`config.mk`:
```
export PLATFORM = ihp-sg13g2
export DESIGN_NAME = prog_loader
export DESIGN_NICKNAME = d
export VERILOG_FILES = /design/src/rtl/loader_pkg.sv /design/src/rtl/loader_buf.sv /design/src/rtl/prog_loader.sv
export SDC_FILE = /design/constraint.sdc
export NUM_CORES = 1
export LEC_CHECK = 0
export ABC_AREA = 1
export BUFFER_PORTS_ARGS = -buffer_cell sg13g2_buf_2
export CORE_ASPECT_RATIO = 1.1
export CORE_MARGIN = 24
export CORE_UTILIZATION = 56
export DETAILED_ROUTE_END_ITERATION = 10
export PLACE_DENSITY = 0.8
export SLEW_MARGIN = 20
export SYNTH_ARGS = -nofsm -noshare
export SYNTH_HDL_FRONTEND = slang
export SYNTH_SLANG_ARGS = --single-unit
```
`constraint.sdc`:
```
create_clock -name clk -period 3.1 [get_ports clk]
set_input_delay 0.465 -clock clk [delete_from_list [all_inputs] [get_ports clk]]
set_output_delay 0.465 -clock clk [all_outputs]
set_load 0.02 [all_outputs]
```
`src/rtl/loader_pkg.sv`:
```
`default_nettype none
// ============================================================================
// Module      : loader_pkg
// Description : Shared definitions for the program loader: default geometry,
//               the NOP fill word and the loader state encoding.
// Revision    : 1.0 - initial release
// ============================================================================
package loader_pkg;

    localparam int              DEFAULT_ISA_WIDTH = 16;
    localparam int              DEFAULT_DEPTH     = 32;
    localparam logic [15:0]     NOP_INST          = 16'h0000;

    typedef enum logic [2:0] {
        ST_COLLECT = 3'd0,
        ST_ARM     = 3'd1,
        ST_BURST   = 3'd2,
        ST_HOLD    = 3'd3,
        ST_RUN     = 3'd4
    } loader_state_e;

endpackage : loader_pkg
`default_nettype wire

```
`src/rtl/loader_buf.sv`:
```
`default_nettype none
// ============================================================================
// Module      : loader_buf
// Description : DEPTH x ISA_WIDTH instruction staging buffer.
//               One synchronous write port, one combinational read port.
//               Contents are deliberately not reset.
// Ports       : clk        - rising-edge clock
//               i_wr_en    - write strobe
//               i_wr_addr  - write slot
//               i_wr_data  - word to store
//               i_rd_addr  - read slot
//               o_rd_data  - word at i_rd_addr (combinational)
// Revision    : 1.0 - initial release
// ============================================================================
module loader_buf
    import loader_pkg::*;
#(
    parameter int ISA_WIDTH = DEFAULT_ISA_WIDTH,
    parameter int DEPTH     = DEFAULT_DEPTH,
    parameter int ADDR_W    = (DEPTH > 1) ? $clog2(DEPTH) : 1
) (
    input  logic                 clk,
    input  logic                 i_wr_en,
    input  logic [ADDR_W-1:0]    i_wr_addr,
    input  logic [ISA_WIDTH-1:0] i_wr_data,
    input  logic [ADDR_W-1:0]    i_rd_addr,
    output logic [ISA_WIDTH-1:0] o_rd_data
);

    logic [ISA_WIDTH-1:0] r_mem [DEPTH];

    always_ff @(posedge clk) begin
        if (i_wr_en) begin
            r_mem[i_wr_addr] <= i_wr_data;
        end
    end

    assign o_rd_data = r_mem[i_rd_addr];

endmodule : loader_buf
`default_nettype wire

```
`src/rtl/prog_loader.sv`:
```
`default_nettype none
// ============================================================================
// Module      : prog_loader
// Description : Collects a program as a byte stream (high byte first), packs
//               it into instruction words, then bursts exactly DEPTH words
//               (padding with PAD_INST) into the instruction memory while
//               its PC is released, holds, and finally releases the PC to run.
// Options     : LOADER_CHECKSUM_EN - build the running XOR checksum of stored
//               words; when undefined, checksum is tied to 0.
// Ports       : clk, rst            - clock, async active-high reset
//               byte_valid/data     - program byte stream in
//               byte_ready          - byte accepted this cycle
//               flush               - end of program, start burst
//               run                 - release PC after the burst
//               icmem_rst_n         - active-low PC reset to instruction mem
//               inst_wen/input_inst - instruction write port (registered)
//               inst_count          - words collected
//               done                - burst complete, awaiting run
//               checksum            - XOR of stored words
// Revision    : 1.0 - initial release
// ============================================================================
module prog_loader
    import loader_pkg::*;
#(
    parameter int                   ISA_WIDTH = DEFAULT_ISA_WIDTH,
    parameter int                   DEPTH     = DEFAULT_DEPTH,
    parameter logic [ISA_WIDTH-1:0] PAD_INST  = ISA_WIDTH'(NOP_INST)
) (
    input  logic                     clk,
    input  logic                     rst,
    input  logic                     byte_valid,
    input  logic [7:0]               byte_data,
    output logic                     byte_ready,
    input  logic                     flush,
    input  logic                     run,
    output logic                     icmem_rst_n,
    output logic                     inst_wen,
    output logic [ISA_WIDTH-1:0]     input_inst,
    output logic [$clog2(DEPTH):0]   inst_count,
    output logic                     done,
    output logic [ISA_WIDTH-1:0]     checksum
);

    localparam int                 c_cnt_w  = $clog2(DEPTH) + 1;
    localparam int                 c_addr_w = (DEPTH > 1) ? $clog2(DEPTH) : 1;
    localparam logic [c_cnt_w-1:0] c_depth  = c_cnt_w'(DEPTH);
    localparam logic [c_cnt_w-1:0] c_last   = c_cnt_w'(DEPTH - 1);

    loader_state_e        r_state, w_state_nxt;
    logic [c_cnt_w-1:0]   r_count, w_count_nxt;
    logic [c_cnt_w-1:0]   r_idx, w_idx_nxt;
    logic                 r_hi_pend, w_hi_pend_nxt;
    logic [7:0]           r_hi_byte, w_hi_byte_nxt;
    logic                 w_wr_en;
    logic [15:0]          w_word;
    logic [ISA_WIDTH-1:0] w_wr_data;
    logic [ISA_WIDTH-1:0] w_rd_data;
    logic [ISA_WIDTH-1:0] w_inst_nxt;
    logic                 w_full;
    logic                 w_xfer;
    logic                 r_wen, r_rst_n, r_done;
    logic [ISA_WIDTH-1:0] r_inst;

    assign w_full     = (r_count == c_depth);
    assign byte_ready = (r_state == ST_COLLECT) && !w_full;
    assign w_xfer     = byte_valid && byte_ready;
    assign w_wr_data  = ISA_WIDTH'(w_word);

    loader_buf #(
        .ISA_WIDTH (ISA_WIDTH),
        .DEPTH     (DEPTH),
        .ADDR_W    (c_addr_w)
    ) u_buf (
        .clk       (clk),
        .i_wr_en   (w_wr_en),
        .i_wr_addr (r_count[c_addr_w-1:0]),
        .i_wr_data (w_wr_data),
        .i_rd_addr (w_idx_nxt[c_addr_w-1:0]),
        .o_rd_data (w_rd_data)
    );

    always_comb begin
        w_state_nxt   = r_state;
        w_count_nxt   = r_count;
        w_idx_nxt     = r_idx;
        w_hi_pend_nxt = r_hi_pend;
        w_hi_byte_nxt = r_hi_byte;
        w_wr_en       = 1'b0;
        w_word        = '0;

        case (r_state)
            ST_COLLECT: begin
                // At most one word is stored per cycle: a byte arriving with
                // flush is absorbed first, and a lone high byte is padded.
                if (w_xfer) begin
                    if (r_hi_pend) begin
                        w_wr_en       = 1'b1;
                        w_word        = {r_hi_byte, byte_data};
                        w_hi_pend_nxt = 1'b0;
                        w_count_nxt   = r_count + c_cnt_w'(1);
                    end else if (flush) begin
                        w_wr_en     = 1'b1;
                        w_word      = {byte_data, 8'h00};
                        w_count_nxt = r_count + c_cnt_w'(1);
                    end else begin
                        w_hi_pend_nxt = 1'b1;
                        w_hi_byte_nxt = byte_data;
                    end
                end else if (flush && r_hi_pend) begin
                    w_wr_en       = 1'b1;
                    w_word        = {r_hi_byte, 8'h00};
                    w_hi_pend_nxt = 1'b0;
                    w_count_nxt   = r_count + c_cnt_w'(1);
                end
                if (w_full || (flush && ((r_count != '0) || r_hi_pend || w_xfer))) begin
                    w_state_nxt = ST_ARM;
                end
            end
            ST_ARM: begin
                w_state_nxt = ST_BURST;
                w_idx_nxt   = '0;
            end
            ST_BURST: begin
                if (r_idx == c_last) begin
                    w_state_nxt = ST_HOLD;
                end else begin
                    w_idx_nxt = r_idx + c_cnt_w'(1);
                end
            end
            ST_HOLD: begin
                if (run) begin
                    w_state_nxt = ST_RUN;
                end
            end
            ST_RUN: begin
                w_state_nxt = ST_RUN;
            end
            default: begin
                w_state_nxt = ST_COLLECT;
            end
        endcase

        // Outputs are registered, so they are derived from the next state:
        // the word presented in burst cycle k is fetched one cycle early.
        w_inst_nxt = '0;
        if (w_state_nxt == ST_BURST) begin
            w_inst_nxt = (w_idx_nxt < r_count) ? w_rd_data : PAD_INST;
        end
    end

    always_ff @(posedge clk or posedge rst) begin
        if (rst) begin
            r_state   <= ST_COLLECT;
            r_count   <= '0;
            r_idx     <= '0;
            r_hi_pend <= 1'b0;
            r_hi_byte <= '0;
            r_wen     <= 1'b0;
            r_rst_n   <= 1'b0;
            r_done    <= 1'b0;
            r_inst    <= '0;
        end else begin
            r_state   <= w_state_nxt;
            r_count   <= w_count_nxt;
            r_idx     <= w_idx_nxt;
            r_hi_pend <= w_hi_pend_nxt;
            r_hi_byte <= w_hi_byte_nxt;
            r_wen     <= (w_state_nxt == ST_BURST);
            r_rst_n   <= (w_state_nxt == ST_BURST) || (w_state_nxt == ST_RUN);
            r_done    <= (w_state_nxt == ST_HOLD);
            r_inst    <= w_inst_nxt;
        end
    end

`ifdef LOADER_CHECKSUM_EN
    logic [ISA_WIDTH-1:0] r_checksum;

    // Only real stored words enter the checksum; PAD_INST fill never does.
    always_ff @(posedge clk or posedge rst) begin
        if (rst) begin
            r_checksum <= '0;
        end else if (w_wr_en) begin
            r_checksum <= r_checksum ^ w_wr_data;
        end
    end

    assign checksum = r_checksum;
`else
    assign checksum = '0;
`endif

    assign icmem_rst_n = r_rst_n;
    assign inst_wen    = r_wen;
    assign input_inst  = r_inst;
    assign done        = r_done;
    assign inst_count  = r_count;

endmodule : prog_loader
`default_nettype wire

```
`ihp-sg13g2_excerpts/config.mk`:
```
# From ihp-sg13g2/config.mk (excerpt)
# A value set with ?= is a default, which the design's own settings replace.
export DONT_USE_CELLS += \
sg13g2_lgcp_1 \
sg13g2_sighold \
sg13g2_slgcp_1 \
sg13g2_dfrbp_2
export IO_PLACER_V ?= Metal2
export IO_PLACER_H ?= Metal3
export CORE_MARGIN ?= 17.5
export PLACE_DENSITY ?= 0.65
export MIN_ROUTING_LAYER    ?= Metal2
export MAX_ROUTING_LAYER    ?= Metal5
```
`ihp-sg13g2_excerpts/tech.lef`:
```
# From ihp-sg13g2/lef/sg13g2_tech.lef (excerpt)
LAYER Metal2
  TYPE ROUTING ;
  DIRECTION VERTICAL ;
  PITCH 0.48 ;
  WIDTH 0.20 ;
END Metal2
LAYER Metal3
  TYPE ROUTING ;
  DIRECTION HORIZONTAL ;
  PITCH 0.42 ;
  WIDTH 0.20 ;
END Metal3
LAYER Metal4
  TYPE ROUTING ;
  DIRECTION VERTICAL ;
  PITCH 0.48 ;
  WIDTH 0.20 ;
END Metal4
LAYER Metal5
  TYPE ROUTING ;
  DIRECTION HORIZONTAL ;
  PITCH 0.42 ;
  WIDTH 0.20 ;
END Metal5
# From ihp-sg13g2/lef/sg13g2_stdcell.lef (excerpt)
SITE CoreSite
  CLASS CORE ;
  SIZE 0.48 BY 3.78 ;
END CoreSite
```
`ihp-sg13g2_excerpts/setRC.tcl`:
```
# From ihp-sg13g2/setRC.tcl (excerpt)
# Resistance in kohm and capacitance in pF, per um of wire. Final timing uses extracted values instead.
set_layer_rc -layer Metal2 -resistance 2.53519E-03 -capacitance 1.69121E-04
set_layer_rc -layer Metal3 -resistance 1.54329E-03 -capacitance 1.82832E-04
set_layer_rc -layer Metal4 -resistance 6.31424E-04 -capacitance 1.66454E-04
set_layer_rc -layer Metal5 -resistance 6.84051E-04 -capacitance 8.57431E-05
set_wire_rc -signal -resistance 2.07259E-03 -capacitance 1.73072E-04
set_wire_rc -clock -resistance 2.48603E-03 -capacitance 1.44812E-04
```
`ihp-sg13g2_excerpts/cells.lib`:
```
/* Parts of the Liberty data used for synthesis and timing (excerpt, values as in the source). It
   holds, for a selection of cell families, the type with the most instances after synthesis of the
   first run. Some cells of the worst setup path after layout of the first run are included. Delay
   tables are given for some arcs of that path, cut to the rows and columns near its slews and
   loads. The other tables are samples, cut to their first index points. Other cells, attributes and
   tables are omitted. */
/* ihp-sg13g2/lib/sg13g2_stdcell_typ_1p20V_25C.lib */
library (sg13g2_stdcell_typ_1p20V_25C) {
  delay_model : table_lookup;
  capacitive_load_unit (1,pf);
  leakage_power_unit : "1pW";
  time_unit : "1ns";
  voltage_unit : "1V";
  input_threshold_pct_fall : 50;
  input_threshold_pct_rise : 50;
  nom_temperature : 25;
  nom_voltage : 1.2;
  output_threshold_pct_fall : 50;
  output_threshold_pct_rise : 50;
  slew_lower_threshold_pct_fall : 20;
  slew_lower_threshold_pct_rise : 20;
  slew_upper_threshold_pct_fall : 80;
  slew_upper_threshold_pct_rise : 80;
  operating_conditions (sg13g2_stdcell_typ_1p20V_25C) {
    process : 1;
    temperature : 25;
    voltage : 1.2;
  }
  power_lut_template (POWER_7x7ds1) {
    variable_1 : input_transition_time;
    variable_2 : total_output_net_capacitance;
  }
  lu_table_template (TIMING_DELAY_7x7ds1) {
    variable_1 : input_net_transition;
    variable_2 : total_output_net_capacitance;
  }
  power_lut_template (passive_POWER_7x1ds1) {
    variable_1 : input_transition_time;
  }
  cell (sg13g2_buf_1) {
    area : 7.2576;
    pin (X) {
      direction : "output";
      function : "A";
      timing () {
        related_pin : "A";
        timing_sense : positive_unate;
        timing_type : combinational;
        cell_fall (TIMING_DELAY_7x7ds1) {
          index_1 ("0.0186, 0.0966, 0.174, 0.3294");
          index_2 ("0.0234, 0.039, 0.0648");
          values ( \
            "0.107891, 0.142774, 0.200168", \
            "0.142136, 0.177085, 0.234525", \
            "0.163464, 0.198522, 0.256115", \
            "0.194589, 0.229552, 0.287209" \
          );
        }
      }
    }
    pin (A) {
      direction : "input";
      capacitance : 0.00226339;
      rise_capacitance : 0.00229273;
      fall_capacitance : 0.00223405;
    }
  }
  cell (sg13g2_dfrbpq_1) {
    area : 48.9888;
    cell_leakage_power : 510.516;
    pin (Q) {
      direction : "output";
      function : "IQ";
      timing () {
        related_pin : "CLK";
        timing_sense : non_unate;
        timing_type : rising_edge;
        cell_rise (TIMING_DELAY_7x7ds1) {
          index_1 ("0.0186, 0.0966, 0.174");
          index_2 ("0.001, 0.0234, 0.039, 0.0648");
          values ( \
            "0.156312, 0.221556, 0.264872, 0.336742", \
            "0.193883, 0.259702, 0.303134, 0.374646", \
            "0.219552, 0.28525, 0.328671, 0.400172" \
          );
        }
      }
    }
    pin (CLK) {
      direction : "input";
      capacitance : 0.00276968;
      rise_capacitance : 0.00296935;
      fall_capacitance : 0.00253673;
      internal_power () {
        rise_power (passive_POWER_7x1ds1) {
          index_1 ("0.0186, 0.0966");
          values ( \
            "0.0110468, 0.0106605" \
          );
        }
      }
    }
    pin (D) {
      direction : "input";
      capacitance : 0.00141962;
      rise_capacitance : 0.00140953;
      fall_capacitance : 0.00142972;
    }
    pin (RESET_B) {
      direction : "input";
      capacitance : 0.00508666;
      rise_capacitance : 0.00509659;
      fall_capacitance : 0.00507838;
    }
    ff (IQ,IQN) {
      clear : "RESET_B'";
      clocked_on : "CLK";
      next_state : "D";
    }
  }
  cell (sg13g2_nand2_1) {
    area : 7.2576;
    cell_leakage_power : 81.2456;
    pin (Y) {
      direction : "output";
      function : "!(A*B)";
      internal_power () {
        related_pin : "B";
        rise_power (POWER_7x7ds1) {
          index_1 ("0.0186, 0.0966, 0.174");
          index_2 ("0.001, 0.0234, 0.039");
          values ( \
            "0.00191815, 0.00206323, 0.00203896", \
            "0.00176814, 0.00192937, 0.00193448", \
            "0.00188254, 0.00186873, 0.00190522" \
          );
        }
      }
    }
    pin (A) {
      direction : "input";
      capacitance : 0.00288593;
      rise_capacitance : 0.00292764;
      fall_capacitance : 0.00284422;
    }
    pin (B) {
      direction : "input";
      capacitance : 0.00297812;
      rise_capacitance : 0.00309603;
      fall_capacitance : 0.0028602;
    }
  }
  cell (sg13g2_nand2b_1) {
    area : 9.072;
    pin (Y) {
      direction : "output";
      function : "!(!A_N*B)";
      timing () {
        related_pin : "B";
        timing_sense : negative_unate;
        timing_type : combinational;
        cell_rise (TIMING_DELAY_7x7ds1) {
          index_1 ("0.0186, 0.0966, 0.174, 0.3294");
          index_2 ("0.001, 0.0234");
          values ( \
            "0.0261567, 0.0904872", \
            "0.0523392, 0.133828", \
            "0.0661732, 0.168479", \
            "0.0846568, 0.222798" \
          );
        }
      }
    }
    pin (A_N) {
      direction : "input";
      capacitance : 0.00224218;
      rise_capacitance : 0.0022721;
      fall_capacitance : 0.00221226;
    }
    pin (B) {
      direction : "input";
      capacitance : 0.00302537;
      rise_capacitance : 0.00314371;
      fall_capacitance : 0.00290704;
    }
  }
  cell (sg13g2_nor3_1) {
    area : 9.072;
    pin (Y) {
      direction : "output";
      function : "!(A+B+C)";
      timing () {
        related_pin : "A";
        timing_sense : negative_unate;
        timing_type : combinational;
        cell_fall (TIMING_DELAY_7x7ds1) {
          index_1 ("0.0966, 0.174");
          index_2 ("0.001, 0.0234");
          values ( \
            "0.0590057, 0.125673", \
            "0.0774816, 0.161785" \
          );
        }
      }
    }
    pin (A) {
      direction : "input";
      capacitance : 0.00301098;
      rise_capacitance : 0.00297013;
      fall_capacitance : 0.00305182;
    }
    pin (B) {
      direction : "input";
      capacitance : 0.00302226;
      rise_capacitance : 0.00301265;
      fall_capacitance : 0.00303188;
    }
    pin (C) {
      direction : "input";
      capacitance : 0.00289876;
      rise_capacitance : 0.00297618;
      fall_capacitance : 0.00282134;
    }
  }
  cell (sg13g2_o21ai_1) {
    area : 9.072;
    cell_leakage_power : 126.64;
    pin (Y) {
      direction : "output";
      function : "!((A1+A2)*B1)";
    }
    pin (A1) {
      direction : "input";
      capacitance : 0.00337155;
      rise_capacitance : 0.00346418;
      fall_capacitance : 0.00327892;
    }
    pin (A2) {
      direction : "input";
      capacitance : 0.0033406;
      rise_capacitance : 0.00352754;
      fall_capacitance : 0.00315366;
    }
    pin (B1) {
      direction : "input";
      capacitance : 0.00320963;
      rise_capacitance : 0.00329962;
      fall_capacitance : 0.00311964;
    }
  }
}
```
* After elaboration in Yosys (flattened, before gate mapping)
Memories as Yosys holds them, arrays and structs flattened. Cells that the tools add are included.
Storage, ports and cells: word-level logic and storage cells 68, bits of input ports 13, memories 1, output and inout bits 42, register bits 43, RAM bits 512
Operators by class: reduce and logical (&&, ||, !) cells 15, equality and inequality tests 10, bitwise logic cells 2, multiplexer cells 28, magnitude comparators 1, add/subtract/negate cells 2
Memories:
- u_buf.r_mem | depth 32, width 16, read ports 1, clocked after memory_dff 0, wr ports 1, line loader_buf.sv:30 | logic [ISA_WIDTH-1:0] r_mem [DEPTH];
Operator list (number):
- 2-to-1 mux 16 bit | 7
- 2-to-1 mux 6 bit | 5
- case mux 3 bit (5 select lines) | 1
- adder 6 x 1 -> 6 bit, second input constant | 2
- equality test 3 x 2 -> 1 bit, second input constant | 4
- case mux 6 bit (2 select lines) | 1
- 2-to-1 mux 1 bit | 11
- 2-to-1 mux 3 bit | 3
- equality test 3 bit, second input constant | 2
- equality test 6 x 5 -> 1 bit, second input constant | 1
- equality test 6 bit, second input constant | 1
- < comparator 6 bit | 1
- nonzero test 6 bit | 1
- logical AND 1 bit | 4
- logical OR 1 bit | 4
- AND reduction 4 bit | 1
- equality test 3 x 1 -> 1 bit, second input constant | 1
- zero test 3 bit | 1
- != test 3 bit, second input constant | 1
- AND reduction 3 bit | 1
- inverter 1 bit | 2
- AND reduction 2 bit | 1
- nonzero test 2 bit | 1
- zero test 1 bit | 1

* Longest topological paths before layout
Gate-level depths: netlist of the first run.
depth in word-level cells 11, mapped depth 21, mapped depth without buffers 15

* Modules after synthesis
From an unflattened synthesis of the first run, not the netlist that was laid out.
Unflattened totals: cell total of the unflattened synthesis 3378, area, all modules 55001.4 sq um
By module, submodules not included:
- loader_buf | seq. area each 25082.3 sq um, area each 50892.1 sq um, cells an instance 3103, times used 1
- prog_loader | seq. area each 2106.5 sq um, area each 4109.3 sq um, cells an instance 275, times used 1

* Worst setup path after synthesis of the first run
No wires, ideal clock.
path kind register to register, from register r_count[2] (netlist: inst_count[2]), to memory u_buf.r_mem[9][5] in the netlist's numbering, data required time 2.970 ns, cell stages (with the launch flop) 16, path buffers 5, slack 1.389 ns, clock period less this slack 1.711 ns, setup time 0.130 ns, data arrival time 1.581 ns, path through dfrbpq_1 -> buf_8 -> nor3_2 -> and3_1 -> nor2_2 -> nand2_2 -> inv_4 -> nand3_1 -> buf_8 -> nand2_2 -> nor3_2 -> buf_8 -> nand2_2 -> buf_8 -> buf_8 -> o21ai_1
Between the ends: word-level cells in the longest chain between the ends 8, elaborated cells on any way between the ends 10, those cells by class 1 x eq/ne; 6 x mux; 3 x reduce/logical
RTL lines:
- from (decl) | line prog_loader.sv:50 | logic [c_cnt_w-1:0] r_count, w_count_nxt;
- from (signal assigned) | line prog_loader.sv:164 | r_count <= w_count_nxt;
- equality test 6 bit * | line prog_loader.sv:64 | assign w_full = (r_count == c_depth);
- zero test 1 bit * | line prog_loader.sv:65 | assign byte_ready = (r_state == ST_COLLECT) && !w_full;
- logical AND 1 bit * | line prog_loader.sv:65
- via byte_ready | line prog_loader.sv:33 | output logic byte_ready,
- logical AND 1 bit * | line prog_loader.sv:66 | assign w_xfer = byte_valid && byte_ready;
- 2-to-1 mux 1 bit | line prog_loader.sv:95 | if (w_xfer) begin
- 2-to-1 mux 1 bit | line prog_loader.sv:91 | case (r_state)
- 2-to-1 mux 1 bit | line loader_buf.sv:33 | if (i_wr_en) begin
- 2-to-1 mux 1 bit (implied by the code) | line loader_buf.sv:34 | r_mem[i_wr_addr] <= i_wr_data;
- to (decl) | line loader_buf.sv:30
Mark *: on every way through the listed nets, which the timed path passes. The rest lies on a longest branch.

* Worst setup path in the final report of the first run
from register r_state[2], to register r_inst[10] (netlist: input_inst[10])
Between the ends: word-level cells in the longest chain between the ends 10, elaborated cells on any way between the ends 20, those cells by class 1 x order compare; 5 x eq/ne; 7 x mux; 6 x reduce/logical; 1 x memory
RTL lines:
- from (decl) | line prog_loader.sv:49 | loader_state_e r_state, w_state_nxt;
- from (signal assigned) | line prog_loader.sv:163 | r_state <= w_state_nxt;
- branches (longest 9 deep; another with memory read (32 x 16 bit))
- 2-to-1 mux 16 bit * | line prog_loader.sv:146 | if (w_state_nxt == ST_BURST) begin
- via w_inst_nxt[10] | line prog_loader.sv:58 | logic [ISA_WIDTH-1:0] w_inst_nxt;
- to (signal assigned) | line prog_loader.sv:171 | r_inst <= w_inst_nxt;
- to (decl) | line prog_loader.sv:62 | logic [ISA_WIDTH-1:0] r_inst;
Mark *: on every way through the listed nets, which the timed path passes. A chain may end at the register's enable or synchronous reset.

* Cells and area after synthesis of the first run, for the excerpt's cell types
Cells by type:
- nand2_1 | number 832, total area 6038.3 sq um
- o21ai_1 | number 599, total area 5434.1 sq um
- dfrbpq_1 | number 555, total area 27188.8 sq um
- nand2b_1 | number 257, total area 2331.5 sq um
- buf_1 | number 70, total area 508.0 sq um
- nor3_1 | number 39, total area 353.8 sq um
- types not in the excerpt (27) | number 1073, total area 11036.9 sq um
- total | number 3425, total area 52891.5 sq um

* Slew, load and delay along the final worst setup path of the first run
Loads are pin plus wire capacitance. Wire resistance can move a delay away from a plain table lookup.
Launch: path kind register to register, launch clock arrival 0.3300 ns
Arcs:
- dfrbpq_1 | pins CLK -> Q, edge in and out rise -> rise, wire delay to the input 0.0000 ns, slew at the input 0.0254 ns, output load 0.0307 pF, cell delay 0.2449 ns
- nor3_1 | pins A -> Y, edge in and out rise -> fall, wire delay to the input 0.0002 ns, slew at the input 0.1299 ns, output load 0.0081 pF, cell delay 0.0903 ns
- buf_1 | pins A -> X, edge in and out fall -> fall, wire delay to the input 0.0001 ns, slew at the input 0.0587 ns, output load 0.0249 pF, cell delay 0.1288 ns
- nand2_1 | pins A -> Y, edge in and out fall -> rise, wire delay to the input 0.0003 ns, slew at the input 0.0835 ns, output load 0.0042 pF, cell delay 0.0518 ns
- nor2b_1 | pins A -> Y, edge in and out rise -> fall, wire delay to the input 0.0000 ns, slew at the input 0.0577 ns, output load 0.0037 pF, cell delay 0.0403 ns
- nor2_1 | pins B -> Y, edge in and out fall -> rise, wire delay to the input 0.0000 ns, slew at the input 0.0263 ns, output load 0.0442 pF, cell delay 0.2910 ns
- nand2_2 | pins A -> Y, edge in and out rise -> fall, wire delay to the input 0.0007 ns, slew at the input 0.3710 ns, output load 0.0675 pF, cell delay 0.3293 ns
- buf_1 | pins A -> X, edge in and out fall -> fall, wire delay to the input 0.0008 ns, slew at the input 0.2665 ns, output load 0.0408 pF, cell delay 0.2200 ns
- buf_1 | pins A -> X, edge in and out fall -> fall, wire delay to the input 0.0019 ns, slew at the input 0.1330 ns, output load 0.0513 pF, cell delay 0.2131 ns
- buf_1 | pins A -> X, edge in and out fall -> fall, wire delay to the input 0.0019 ns, slew at the input 0.1639 ns, output load 0.0323 pF, cell delay 0.1804 ns
- nand2b_1 | pins B -> Y, edge in and out fall -> rise, wire delay to the input 0.0002 ns, slew at the input 0.1068 ns, output load 0.0061 pF, cell delay 0.0734 ns
- nand3_1 | pins A -> Y, edge in and out rise -> fall, wire delay to the input 0.0001 ns, slew at the input 0.0543 ns, output load 0.0052 pF, cell delay 0.0820 ns
- a21oi_1 | pins A2 -> Y, edge in and out fall -> rise, wire delay to the input 0.0000 ns, slew at the input 0.0776 ns, output load 0.0086 pF, cell delay 0.1223 ns
- nand2_1 | pins A -> Y, edge in and out rise -> fall, wire delay to the input 0.0001 ns, slew at the input 0.1079 ns, output load 0.0085 pF, cell delay 0.0933 ns
- nand3_1 | pins A -> Y, edge in and out fall -> rise, wire delay to the input 0.0002 ns, slew at the input 0.0717 ns, output load 0.0162 pF, cell delay 0.0938 ns
- nand2_1 | pins A -> Y, edge in and out rise -> fall, wire delay to the input 0.0005 ns, slew at the input 0.1173 ns, output load 0.0098 pF, cell delay 0.1031 ns
- nor2b_1 | pins A -> Y, edge in and out fall -> rise, wire delay to the input 0.0002 ns, slew at the input 0.0806 ns, output load 0.0038 pF, cell delay 0.0716 ns
At the end point: data arrival time 2.7666 ns, data required time 3.3008 ns, slack 0.5342 ns

==> reports/results.md, run 1 <==
| Quantity | This run |
|---|---|
| Internal | 17.9 mW |
| Post-route worst hold slack | 285 ps |
| Logic pwr share | 32.7% |
| Clock tree from TritonCTS | built |
| Detailed-route DRC error count | 0 |
| Standby leakage power | 2420 nW |
| Clock-pin slew on the worst setup and hold paths | 30 ps |
| Routed length on Metal4 | 7.41 mm |
| Slew at the pin closest to its max-slew limit | 713 ps |
| Metal2 layer wirelength in the final routing | 54.8 mm |
| Count of inserted tapcells | 0 |
| Number of nets with antenna violations after detailed routing | 0 |
| Classification of the worst-slack hold path | reg -> reg |
| Data required, critical path | 3300 ps |
| Top FF cell, synth | sg13g2_dfrbpq_1 |
| H-tree depth | 4 |
| Avg Cell Area, Syn | 15.4 um2 |
| Root buffer cell | sg13g2_buf_16 |
| CP most frequent cell | sg13g2_buf_1 |
| Register bit total from synthesis | 555 |
| Routed wire per std cell | 26.5 um |
| Total power divided by cell area | 443 nW/um2 |
| Share of the clock period used by the worst path after layout | 82.8% |
| Overall overflow remaining after global route | 0 |
| Floorplan row count | 84 |
| Count of TritonRoute iterations in the first routing pass | 5 |
| Element type at the critical path start | flip-flop |
| Commonest cells after routing, fill and taps aside | sg13g2_nand2_1, sg13g2_o21ai_1, sg13g2_dfrbpq_1 |
| Number of nets in the layout | 4,155 |
| Number of port buffers | 38 |
| Number of max-slew violations in the final report | 0 |
| CTS Hold Bufs | 0 |
| Unrepaired setup endpoints after global routing | no |
| Switching Fraction | 32.0% |
| Number of placed cells counting well taps | 4,053 |
| Critical Path Max Stage Delay | 330 ps |
| Top cell type by total area after synthesis | sg13g2_dfrbpq_1 |
| Layout Cells excl Fill | 4,151 |
| Normalized max-slew margin | 71.6% |
| CORE AREA | 93,000 um2 |
| Clk sinks | 555 |
| Pins over their fanout limit | 1 |
| CP Cell Sequence | nor3_1 -> buf_1 -> nand2_1 -> nor2b_1 -> nor2_1 -> nand2_2 -> buf_1 -> buf_1 -> buf_1 -> nand2b_1 -> nand3_1 -> a21oi_1 -> nand2_1 -> nand3_1 -> nand2_1 -> nor2b_1 |
| Clock network fraction of design power | 25.9% |
| Worst vdd ir | 18,700 uV |
| Die Y | 370 um |
| Antenna violations before repair | 0 |
| Most common cell after layout, fill and taps aside | sg13g2_nand2_1 |
| CP arrival | 2770 ps |
| Setup fix buffers added after clock tree synthesis | 0 |
| Number of setup violations in the final report | 0 |
| Total global routing track utilization | 11.2% |
| Total Routed Length | 110 mm |
| Share of post-route cells with drive strength above 1 | 5.40% |
| Standard cell with the maximum stage delay on the critical path | sg13g2_nand2_2 |
| Accumulated negative setup slack | 0 ps |
| Count of max-cap constraint violations | 0 |
| Synth unique cells | 33 |
| Largest net degree at the start of global routing | 17 |
| Area Growth Syn to Fin | 12.5% |
| Share of the synthesized area in the top cell type | 51.4% |
| Initial Utilization | 56.9% |
| Drt first-iter violations | 1,596 |
| Top cells by area in the synthesized netlist | sg13g2_dfrbpq_1, sg13g2_nand2_1, sg13g2_o21ai_1, sg13g2_nand2b_1, sg13g2_nor2_1 |
| Full die area | 126,000 um2 |
| Synthesized area | 52,900 um2 |
| Largest fanout on the critical path | 8 |
| CTS resizes | 0 |
| CP Capture Type | flip-flop |
| Number of instances in the synthesized netlist | 3,425 |
| Worst clock skew | 12.2 ps |
| Run status | finished with violations |
| Die width | 341 um |
| Overall power | 26.3 mW |
| Global-route wire length before repair | 167 mm |
| Number of buffers created by CTS | 87 |
| Metal3 routed wirelength | 47.8 mm |
| HPWL Detailed | 83.6 mm |
| Skew-Pair Late Insertion Delay | 330 ps |
| Classification of the worst setup path | reg -> reg |
| Via count of the first global-routing pass | 23,607 |
| Longest Clk Path Bufs | 3 |
| Switching power summed over all nets | 8.43 mW |
| Warning count from the yosys run | 1 |
| Drt via density | 5.88 |
| Failing checks | fanout limit |
| Final core utilization | 64.0% |
| Fraction of power consumed by sequential logic | 41.4% |
| Fin crit period | 2570 ps |
| Sequential fraction of the synthesis area | 51.4% |
| Io pins | 55 |
| Number of antenna repair diodes | 0 |
| Number of vias after detailed routing | 24,396 |
| Highest clock rate | 390 MHz |
| Routability-driven placement congestion ratio | 0.495 |
| Final Hold Fails | 0 |
## cells by family (layout without fill, tap and decap cells)
logic type / count (synthesis) / count (layout) / share of synthesized area (%)
compound gates: 662 / 662 / 11.4
xor+xnor: 5 / 5 / 0.137
buf+inv: 448 / 648 / 10.6
flops: 555 / 555 / 51.4
other cells: 2 / 528 / 0.0274
simple gates: 1753 / 1753 / 26.5
## worst max-delay path: cells and delay by family (launching register included)
kind	cells	cell delay, ps
buf+inv	4	740
flops	1	240
simple gates	11	1300
compound gates	1	120
## power groups by stage
stage | logic [mW] | registers, mW | clock network, mW
after floorplan | 6.13 | 10.9 | 0
after global placement | 8.27 | 11.0 | 0
after detailed placement | 8.39 | 11.0 | 0
after CTS | 8.51 | 10.9 | 6.81
after global routing | 9.58 | 11.0 | 7.06
final | 8.62 | 10.9 | 6.81
## Yosys cell counts (11+ instances only)
library cell and count:
sg13g2_buf_8 91, sg13g2_nand2b_1 257, sg13g2_nand2_2 31, sg13g2_buf_4 106
sg13g2_nor3_1 39, sg13g2_or2_1 13, sg13g2_nor2b_1 23, sg13g2_dfrbpq_1 555
sg13g2_nand3_1 209, sg13g2_nor3_2 11, sg13g2_inv_1 101, sg13g2_a21oi_1 60
sg13g2_nor2_2 13, sg13g2_nor2_1 318, sg13g2_o21ai_1 599, sg13g2_buf_1 70
sg13g2_buf_2 72, sg13g2_nand2_1 832
## path summary, 6_finish.rpt
path | startpoint | endpoint | slack (ps) | cells after the start
min | u_buf.r_mem[27][9] | u_buf.r_mem[27][9] | 280 | 2
max reg2reg | r_state[2] | input_inst[10] | 530 | 16
max in group asynchronous | rst | input_inst[8] | 1860 | 5
max | r_state[2] | input_inst[10] | 530 | 16
min in group asynchronous | rst | r_hi_pend | 430 | 2
min reg2reg | u_buf.r_mem[27][9] | u_buf.r_mem[27][9] | 280 | 2
## metrics by stage
step                area (um2)  setup slack, ps
global placement         55100              747
finish                   59500              534
detailed placement       55100              627
global route             59500              339
CTS                      59500              582
floorplan                56700             1390
## per-layer routing
| layer | vias to the layer above | share of wire (%) | global-route usage (%) |
|---|---|---|---|
| Metal1 | 12317 | - | - |
| Metal2 | 11160 | 50 | 27.5 |
| Metal3 | 913 | 43 | 17.5 |
| Metal4 | 6 | 6.7 | 0.792 |
| Metal5 | - | 0.052 | 0 |
## sequential cells by signal, summed over array words and instances, names as in the netlist
register	flops
r_hi_pend	1
r_hi_byte	8
r_idx	6
inst_wen	1
r_state	3
u_buf.r_mem	512
done	1
input_inst	16
icmem_rst_n	1
inst_count	6
## area by class of cell
| cell class | instances | area [um2] |
|---|---|---|
| repair buffers | 445 | 3390 |
| flip-flops and latches | 555 | 27200 |
| inverters | 105 | 582 |
| tie cells | 528 | 3830 |
| clock buffers | 98 | 4450 |
| multi-input cells | 2420 | 20100 |
| fillers | 4686 | 33500 |
No activity file was read; power rests on OpenSTA's default activity.
==> inputs of run 2 (changes only) <==
ABC_AREA = 0   (was 1)
clock period = 2.6 ns   (was 3.1 ns; I/O delays follow)
==> reports/results.md, run 2 <==
| Quantity | This run |
|---|---|
| Via count of the first global-routing pass | 19,733 |
| Final Hold Fails | 0 |
| Classification of the worst-slack hold path | in -> reg |
| Global-route wire length before repair | 153 mm |
| Overall power | 29.4 mW |
| Layout Cells excl Fill | 3,067 |
| Number of max-slew violations in the final report | 0 |
| Top cell type by total area after synthesis | sg13g2_dfrbpq_1 |
| Metal3 routed wirelength | 42.9 mm |
| Clock tree from TritonCTS | built |
| Routed wire per std cell | 33.8 um |
| Total power divided by cell area | 510 nW/um2 |
| Final core utilization | 65.1% |
| CTS Hold Bufs | 0 |
| Total Routed Length | 104 mm |
| Root buffer cell | sg13g2_buf_16 |
| Skew-Pair Late Insertion Delay | 330 ps |
| Final worst setup slack | 43.3 ps |
| Data required, critical path | 2760 ps |
| Number of antenna repair diodes | 0 |
| Failing checks | fanout limit |
| Number of setup violations in the final report | 0 |
| Pins over their fanout limit | 1 |
| Count of inserted tapcells | 0 |
| Highest clock rate | 391 MHz |
| Largest fanout on the critical path | 8 |
| Most common cell after layout, fill and taps aside | sg13g2_mux2_1 |
| H-tree depth | 4 |
| Synthesized area | 50,500 um2 |
| Number of vias after detailed routing | 19,540 |
| CP Capture Type | flip-flop |
| Clk sinks | 555 |
| Commonest cells after routing, fill and taps aside | sg13g2_mux2_1, sg13g2_dfrbpq_1, sg13g2_tiehi |
| CP arrival | 2720 ps |
| Share of the clock period used by the worst path after layout | 98.3% |
| Detailed-route DRC error count | 0 |
| Overall overflow remaining after global route | 0 |
| Routability-driven placement congestion ratio | 0.533 |
| Number of nets with antenna violations after detailed routing | 0 |
| Max reg flops | 512 |
| Share of post-route cells with drive strength above 1 | 8.54% |
| Sequential fraction of the synthesis area | 53.8% |
| Total global routing track utilization | 10.9% |
| Setup slack after placement | 97.7 ps |
| Normalized max-slew margin | 76.0% |
| Top post-synthesis cells by count | sg13g2_mux2_1, sg13g2_dfrbpq_1, sg13g2_nor2_1, sg13g2_buf_2, sg13g2_buf_8 |
| Slew at the pin closest to its max-slew limit | 603 ps |
| Buffering stage count on the worst path with inverters included | 6 |
| Number of instances in the synthesized netlist | 2,349 |
| Die Y | 363 um |
| Warning count from the yosys run | 1 |
| Count of max-cap constraint violations | 0 |
| Number of port buffers | 38 |
| Initial Utilization | 57.0% |
| Unrepaired setup endpoints after global routing | yes |
| Metal2 layer wirelength in the final routing | 54.0 mm |
| CP Cell Sequence | buf_1 -> nand2b_1 -> a21oi_1 -> a221oi_1 -> buf_2 -> buf_8 -> buf_2 -> buf_1 -> buf_2 -> mux2_1 -> o21ai_1 -> o21ai_1 -> nor4_2 -> a21oi_1 |
| Number of nets in the layout | 3,071 |
| Share of the synthesized area in the top cell type | 53.8% |
| CORE AREA | 88,700 um2 |
| Count of TritonRoute iterations in the first routing pass | 5 |
| Most frequent cell after synthesis | sg13g2_mux2_1 |
| Avg Cell Area, Syn | 21.5 um2 |
| Top cells by area in the synthesized netlist | sg13g2_dfrbpq_1, sg13g2_mux2_1, sg13g2_nor2_1, sg13g2_buf_8, sg13g2_buf_4 |
| Floorplan row count | 82 |
| Run status | finished with violations |
| Drt first-iter violations | 1,412 |
| Number of buffers created by CTS | 87 |
| HPWL Detailed | 79.1 mm |
| Clock-pin slew on the worst setup and hold paths | 20 ps |
| Standard cell with the maximum stage delay on the critical path | sg13g2_dfrbpq_1 |
| Largest net degree at the start of global routing | 17 |
| Register bit total from synthesis | 555 |
| Fin crit period | 2560 ps |
| Synth unique cells | 44 |
| Classification of the worst setup path | reg -> reg |
| Standby leakage power | 2350 nW |
| Area Growth Syn to Fin | 14.2% |
| Longest Clk Path Bufs | 3 |
| Register containing the most flip-flops in the final layout | u_buf.r_mem |
| Element type at the critical path start | flip-flop |
| Die width | 334 um |
| Antenna violations before repair | 0 |
| Io pins | 55 |
| Drt via density | 6.37 |
| Number of placed cells counting well taps | 2,966 |
| Top FF cell, synth | sg13g2_dfrbpq_1 |
| Critical Path Max Stage Delay | 250 ps |
| Worst clock skew | 18.8 ps |
| Routed length on Metal4 | 6.62 mm |
| CP most frequent cell | sg13g2_buf_2 |
| Worst vdd ir | 9450 uV |
| Cell family with most CP delay | buffers and inverters |
| Full die area | 121,000 um2 |
-- run 2: changes by cell type in the layout (fill, tap and decap cells not counted), sizes merged, moves of 17 or more --
cell / change
inv: -43
a21oi: -18
nand2: -801
nand3: -163
a221oi: +20
or3: +17
mux2: +583
nor2: -36
a22oi: +29
o21ai: -523
nand2b: -194
buf: -80
nor4: +83
-- run 2: final cells by class --
type                            count  area [um2]
Clock buffer                       98        4450
Fill cell                        3945       31000
Inverter                           62         359
Multi-Input combinational cell   1459       18700
Sequential cell                   555       27200
Tie cell                          528        3830
Timing Repair Buffer              365        3130
-- run 2: cells by family (layout without fill, tap and decap cells) --
logic type	Yosys count	after routing	synth area share, %
xor gates and xnor gates	6	6	0.172
muxes	585	585	21.1
buffers and inverters	333	525	9.08
and+or+nand+nor	694	694	12.3
other	2	528	0.0287
AOI/OAI and AO/OA	174	174	3.51
DFF	555	555	53.8
-- run 2: stage by stage --
step                      hold slack (ps)  instance area, um2  TNS (ps)
after floorplan                       279               54300         0
after global placement                295               53200         0
after detailed placement              301               53200         0
after CTS                             228               57700         0
after global routing                  176               57700     -58.9
final                                 271               57700         0
-- run 2: power by group --
group	internal, mW	switching, mW
Clock	5.47	2.64
Sequential	12.4	0.245
Combinational	3.24	5.45
Total	21.1	8.34
-- run 2: timing repair --
action | CTS | global route
gates resized for setup | 0 | 0
endpoints found under the setup margin | 0 | 4
setup buffers | 0 | 3
-- run 2: metal layers --
metal,global-route usage [%],vias up,share of wire [%]
Metal3,16.3,832,41
Metal1,-,9426,-
Metal5,0,-,0.13
Metal4,0.976,20,6.4
Metal2,27.7,9262,52
-- run 2: final timing paths --
check | slack [ps] | startpoint | cells past startpoint | to
setup / recovery | 40 | r_state[2] | 14 | input_inst[4]
hold / removal | 270 | byte_data[6] | 2 | r_hi_byte[6]
setup reg to reg | 40 | r_state[2] | 14 | input_inst[4]
hold reg to reg | 310 | u_buf.r_mem[3][5] | 1 | u_buf.r_mem[3][5]
max in group asynchronous | 1640 | rst | 3 | input_inst[15]
min in group asynchronous | 550 | rst | 2 | input_inst[13]
-- run 2: worst reg2reg max path, delay by kind of cell, from the launching register on --
| family | cells | stage delay, ps |
|---|---|---|
| flops | 1 | 250 |
| simple gates | 2 | 330 |
| mux | 1 | 180 |
| buf+inv | 6 | 930 |
| compound gates | 5 | 710 |
==> inputs of run 3 (changes only) <==
ABC_AREA = 1   (was 0)
==> reports/results.md, run 3 (synthesis gave the netlist of run 1 again) <==
| Quantity | This run |
|---|---|
| CP Capture Type | flip-flop |
| Io pins | 55 |
| Number of buffers created by CTS | 87 |
| Clock-pin slew on the worst setup and hold paths | 20 ps |
| Run status | finished with violations |
| Number of vias after detailed routing | 24,521 |
| Switching Fraction | 31.5% |
| Fin crit period | 2420 ps |
| Metal3 routed wirelength | 48.4 mm |
| CP arrival | 2620 ps |
| Count of TritonRoute iterations in the first routing pass | 5 |
| Fraction of power consumed by sequential logic | 41.3% |
| Accumulated negative setup slack | 0 ps |
| Number of nets with antenna violations after detailed routing | 0 |
| Area Growth Syn to Fin | 13.4% |
| Total global routing track utilization | 11.1% |
| Drt via density | 5.85 |
| Detailed-route DRC error count | 0 |
| Drt first-iter violations | 1,628 |
| Largest fanout on the critical path | 8 |
| Longest Clk Path Bufs | 3 |
| Clock tree from TritonCTS | built |
| Die width | 341 um |
| Count of max-cap constraint violations | 0 |
| Antenna violations before repair | 0 |
| Slew at the pin closest to its max-slew limit | 651 ps |
| CTS resizes | 0 |
| Logic pwr share | 32.9% |
| Setup fix buffers added after clock tree synthesis | 0 |
| Register containing the most flip-flops in the final layout | u_buf.r_mem |
| Overall power | 31.5 mW |
| Classification of the worst-slack hold path | reg -> reg |
| Routed wire per std cell | 26.2 um |
| Initial Utilization | 56.9% |
| Full die area | 126,000 um2 |
| Worst vdd ir | 15,200 uV |
| Clk sinks | 555 |
| Fill count | 4,694 |
| Pins over their fanout limit | 1 |
| Standby leakage power | 2390 nW |
| Die Y | 370 um |
| Final Hold Fails | 0 |
| Worst clock skew | 7.80 ps |
| Clock network fraction of design power | 25.8% |
| Root buffer cell | sg13g2_buf_16 |
| Data required, critical path | 2800 ps |
| Skew-Pair Late Insertion Delay | 330 ps |
| Global-route wire length before repair | 165 mm |
| Unrepaired setup endpoints after global routing | no |
| Share of the clock period used by the worst path after layout | 93.0% |
| Overall overflow remaining after global route | 0 |
| Classification of the worst setup path | reg -> reg |
| Most common cell after layout, fill and taps aside | sg13g2_nand2_1 |
| CTS Hold Bufs | 0 |
| Commonest cells after routing, fill and taps aside | sg13g2_nand2_1, sg13g2_o21ai_1, sg13g2_dfrbpq_1 |
| Largest net degree at the start of global routing | 17 |
| Total power divided by cell area | 525 nW/um2 |
| Internal | 21.6 mW |
| Total Routed Length | 110 mm |
| Number of nets in the layout | 4,195 |
| HPWL Detailed | 82.5 mm |
| Routability-driven placement congestion ratio | 0.496 |
| Failing checks | fanout limit |
| H-tree depth | 4 |
| Number of max-slew violations in the final report | 0 |
| Metal2 layer wirelength in the final routing | 52.8 mm |
| Total area of multi-input combinational cells | 20,100 um2 |
| Normalized max-slew margin | 74.0% |
| Floorplan row count | 84 |
| Number of antenna repair diodes | 0 |
| Element type at the critical path start | flip-flop |
| Highest clock rate | 413 MHz |
| Storage element area | 27,200 um2 |
| Routed length on Metal4 | 8.50 mm |
| Switching power summed over all nets | 9.90 mW |
| Max reg flops | 512 |
| Via count of the first global-routing pass | 23,377 |
| Number of setup violations in the final report | 0 |
| Share of post-route cells with drive strength above 1 | 6.23% |
| Count of inserted tapcells | 0 |
| Number of port buffers | 38 |
| CORE AREA | 93,000 um2 |
==> run 3: changes by cell type in the layout (fill, tap and decap cells not counted), sizes merged, moves of 20 or more <==
cell,change
nand2b,+194
nor2,+36
inv,+43
a221oi,-20
a22oi,-29
buf,+120
nand3,+163
nor4,-83
o21ai,+523
mux2,-583
nand2,+801
==> run 3: power groups by stage <==
stage | combinational (mW) | clock, mW | sequential (mW)
2_1_floorplan | 7.31 | 0 | 13.0
3_3_place_gp | 9.87 | 0 | 13.1
3_5_place_dp | 10.0 | 0 | 13.1
4_1_cts | 10.2 | 8.12 | 13.0
5_1_grt | 11.5 | 8.42 | 13.0
6_report | 10.4 | 8.12 | 13.0
==> run 3: path summary, 6_finish.rpt <==
check,startpoint,endpoint,slack (ps),cells after the start
min,u_buf.r_mem[22][6],u_buf.r_mem[22][6],290,2
max in group asynchronous,rst,r_idx[4],1590,4
max,r_state[1],input_inst[11],180,16
min in group asynchronous,rst,inst_count[0],530,2
max reg2reg,r_state[1],input_inst[11],180,16
min reg2reg,u_buf.r_mem[22][6],u_buf.r_mem[22][6],290,2
==> run 3: layout make-up <==
cell class | instances | share of cell area (%)
inverter | 105 | 0.971
tie | 528 | 6.39
sequential | 555 | 45.3
timing repair buffer | 485 | 6.44
multi-input combinational | 2420 | 33.5
clock buffer | 98 | 7.41
==> run 3: critical path, cell delays in order (launching register included) <==
cell             delay, ps
sg13g2_dfrbpq_1        220
sg13g2_inv_1            70
sg13g2_nor3_1          170
sg13g2_nand2b_1        150
sg13g2_nor2_2          230
sg13g2_nor2_1          140
sg13g2_buf_8           120
sg13g2_buf_2           140
sg13g2_buf_1           160
sg13g2_buf_1           180
sg13g2_nor2_1          100
sg13g2_nor2_1           60
sg13g2_nor2_1           80
sg13g2_nand2_1         110
sg13g2_nand3_1          80
sg13g2_nand3_1         170
sg13g2_nor2b_1         120
==> run 3: through the flow <==
step / instances / setup slack (ps) / util [%] / hold slack [ps] / instance area [um2]
after floorplan: 3951 / 889 / - / 264 / 56700
after global placement: 4092 / 296 / 59.7 / 273 / 55500
after detailed placement: 4093 / 300 / 59.7 / 278 / 55500
after CTS: 4191 / 241 / 64.5 / 229 / 60000
after global routing: 4191 / 5.28 / 64.5 / 243 / 60000
final: 4191 / 182 / 64.5 / 285 / 60000
==> run 3: routing by layer <==
layer	vias to the layer above	share of wire [%]	track usage, %
Metal1	12421	-	-
Metal2	11055	48	26.9
Metal3	1034	44	17.7
Metal4	11	7.7	0.782
Metal5	-	0.056	0
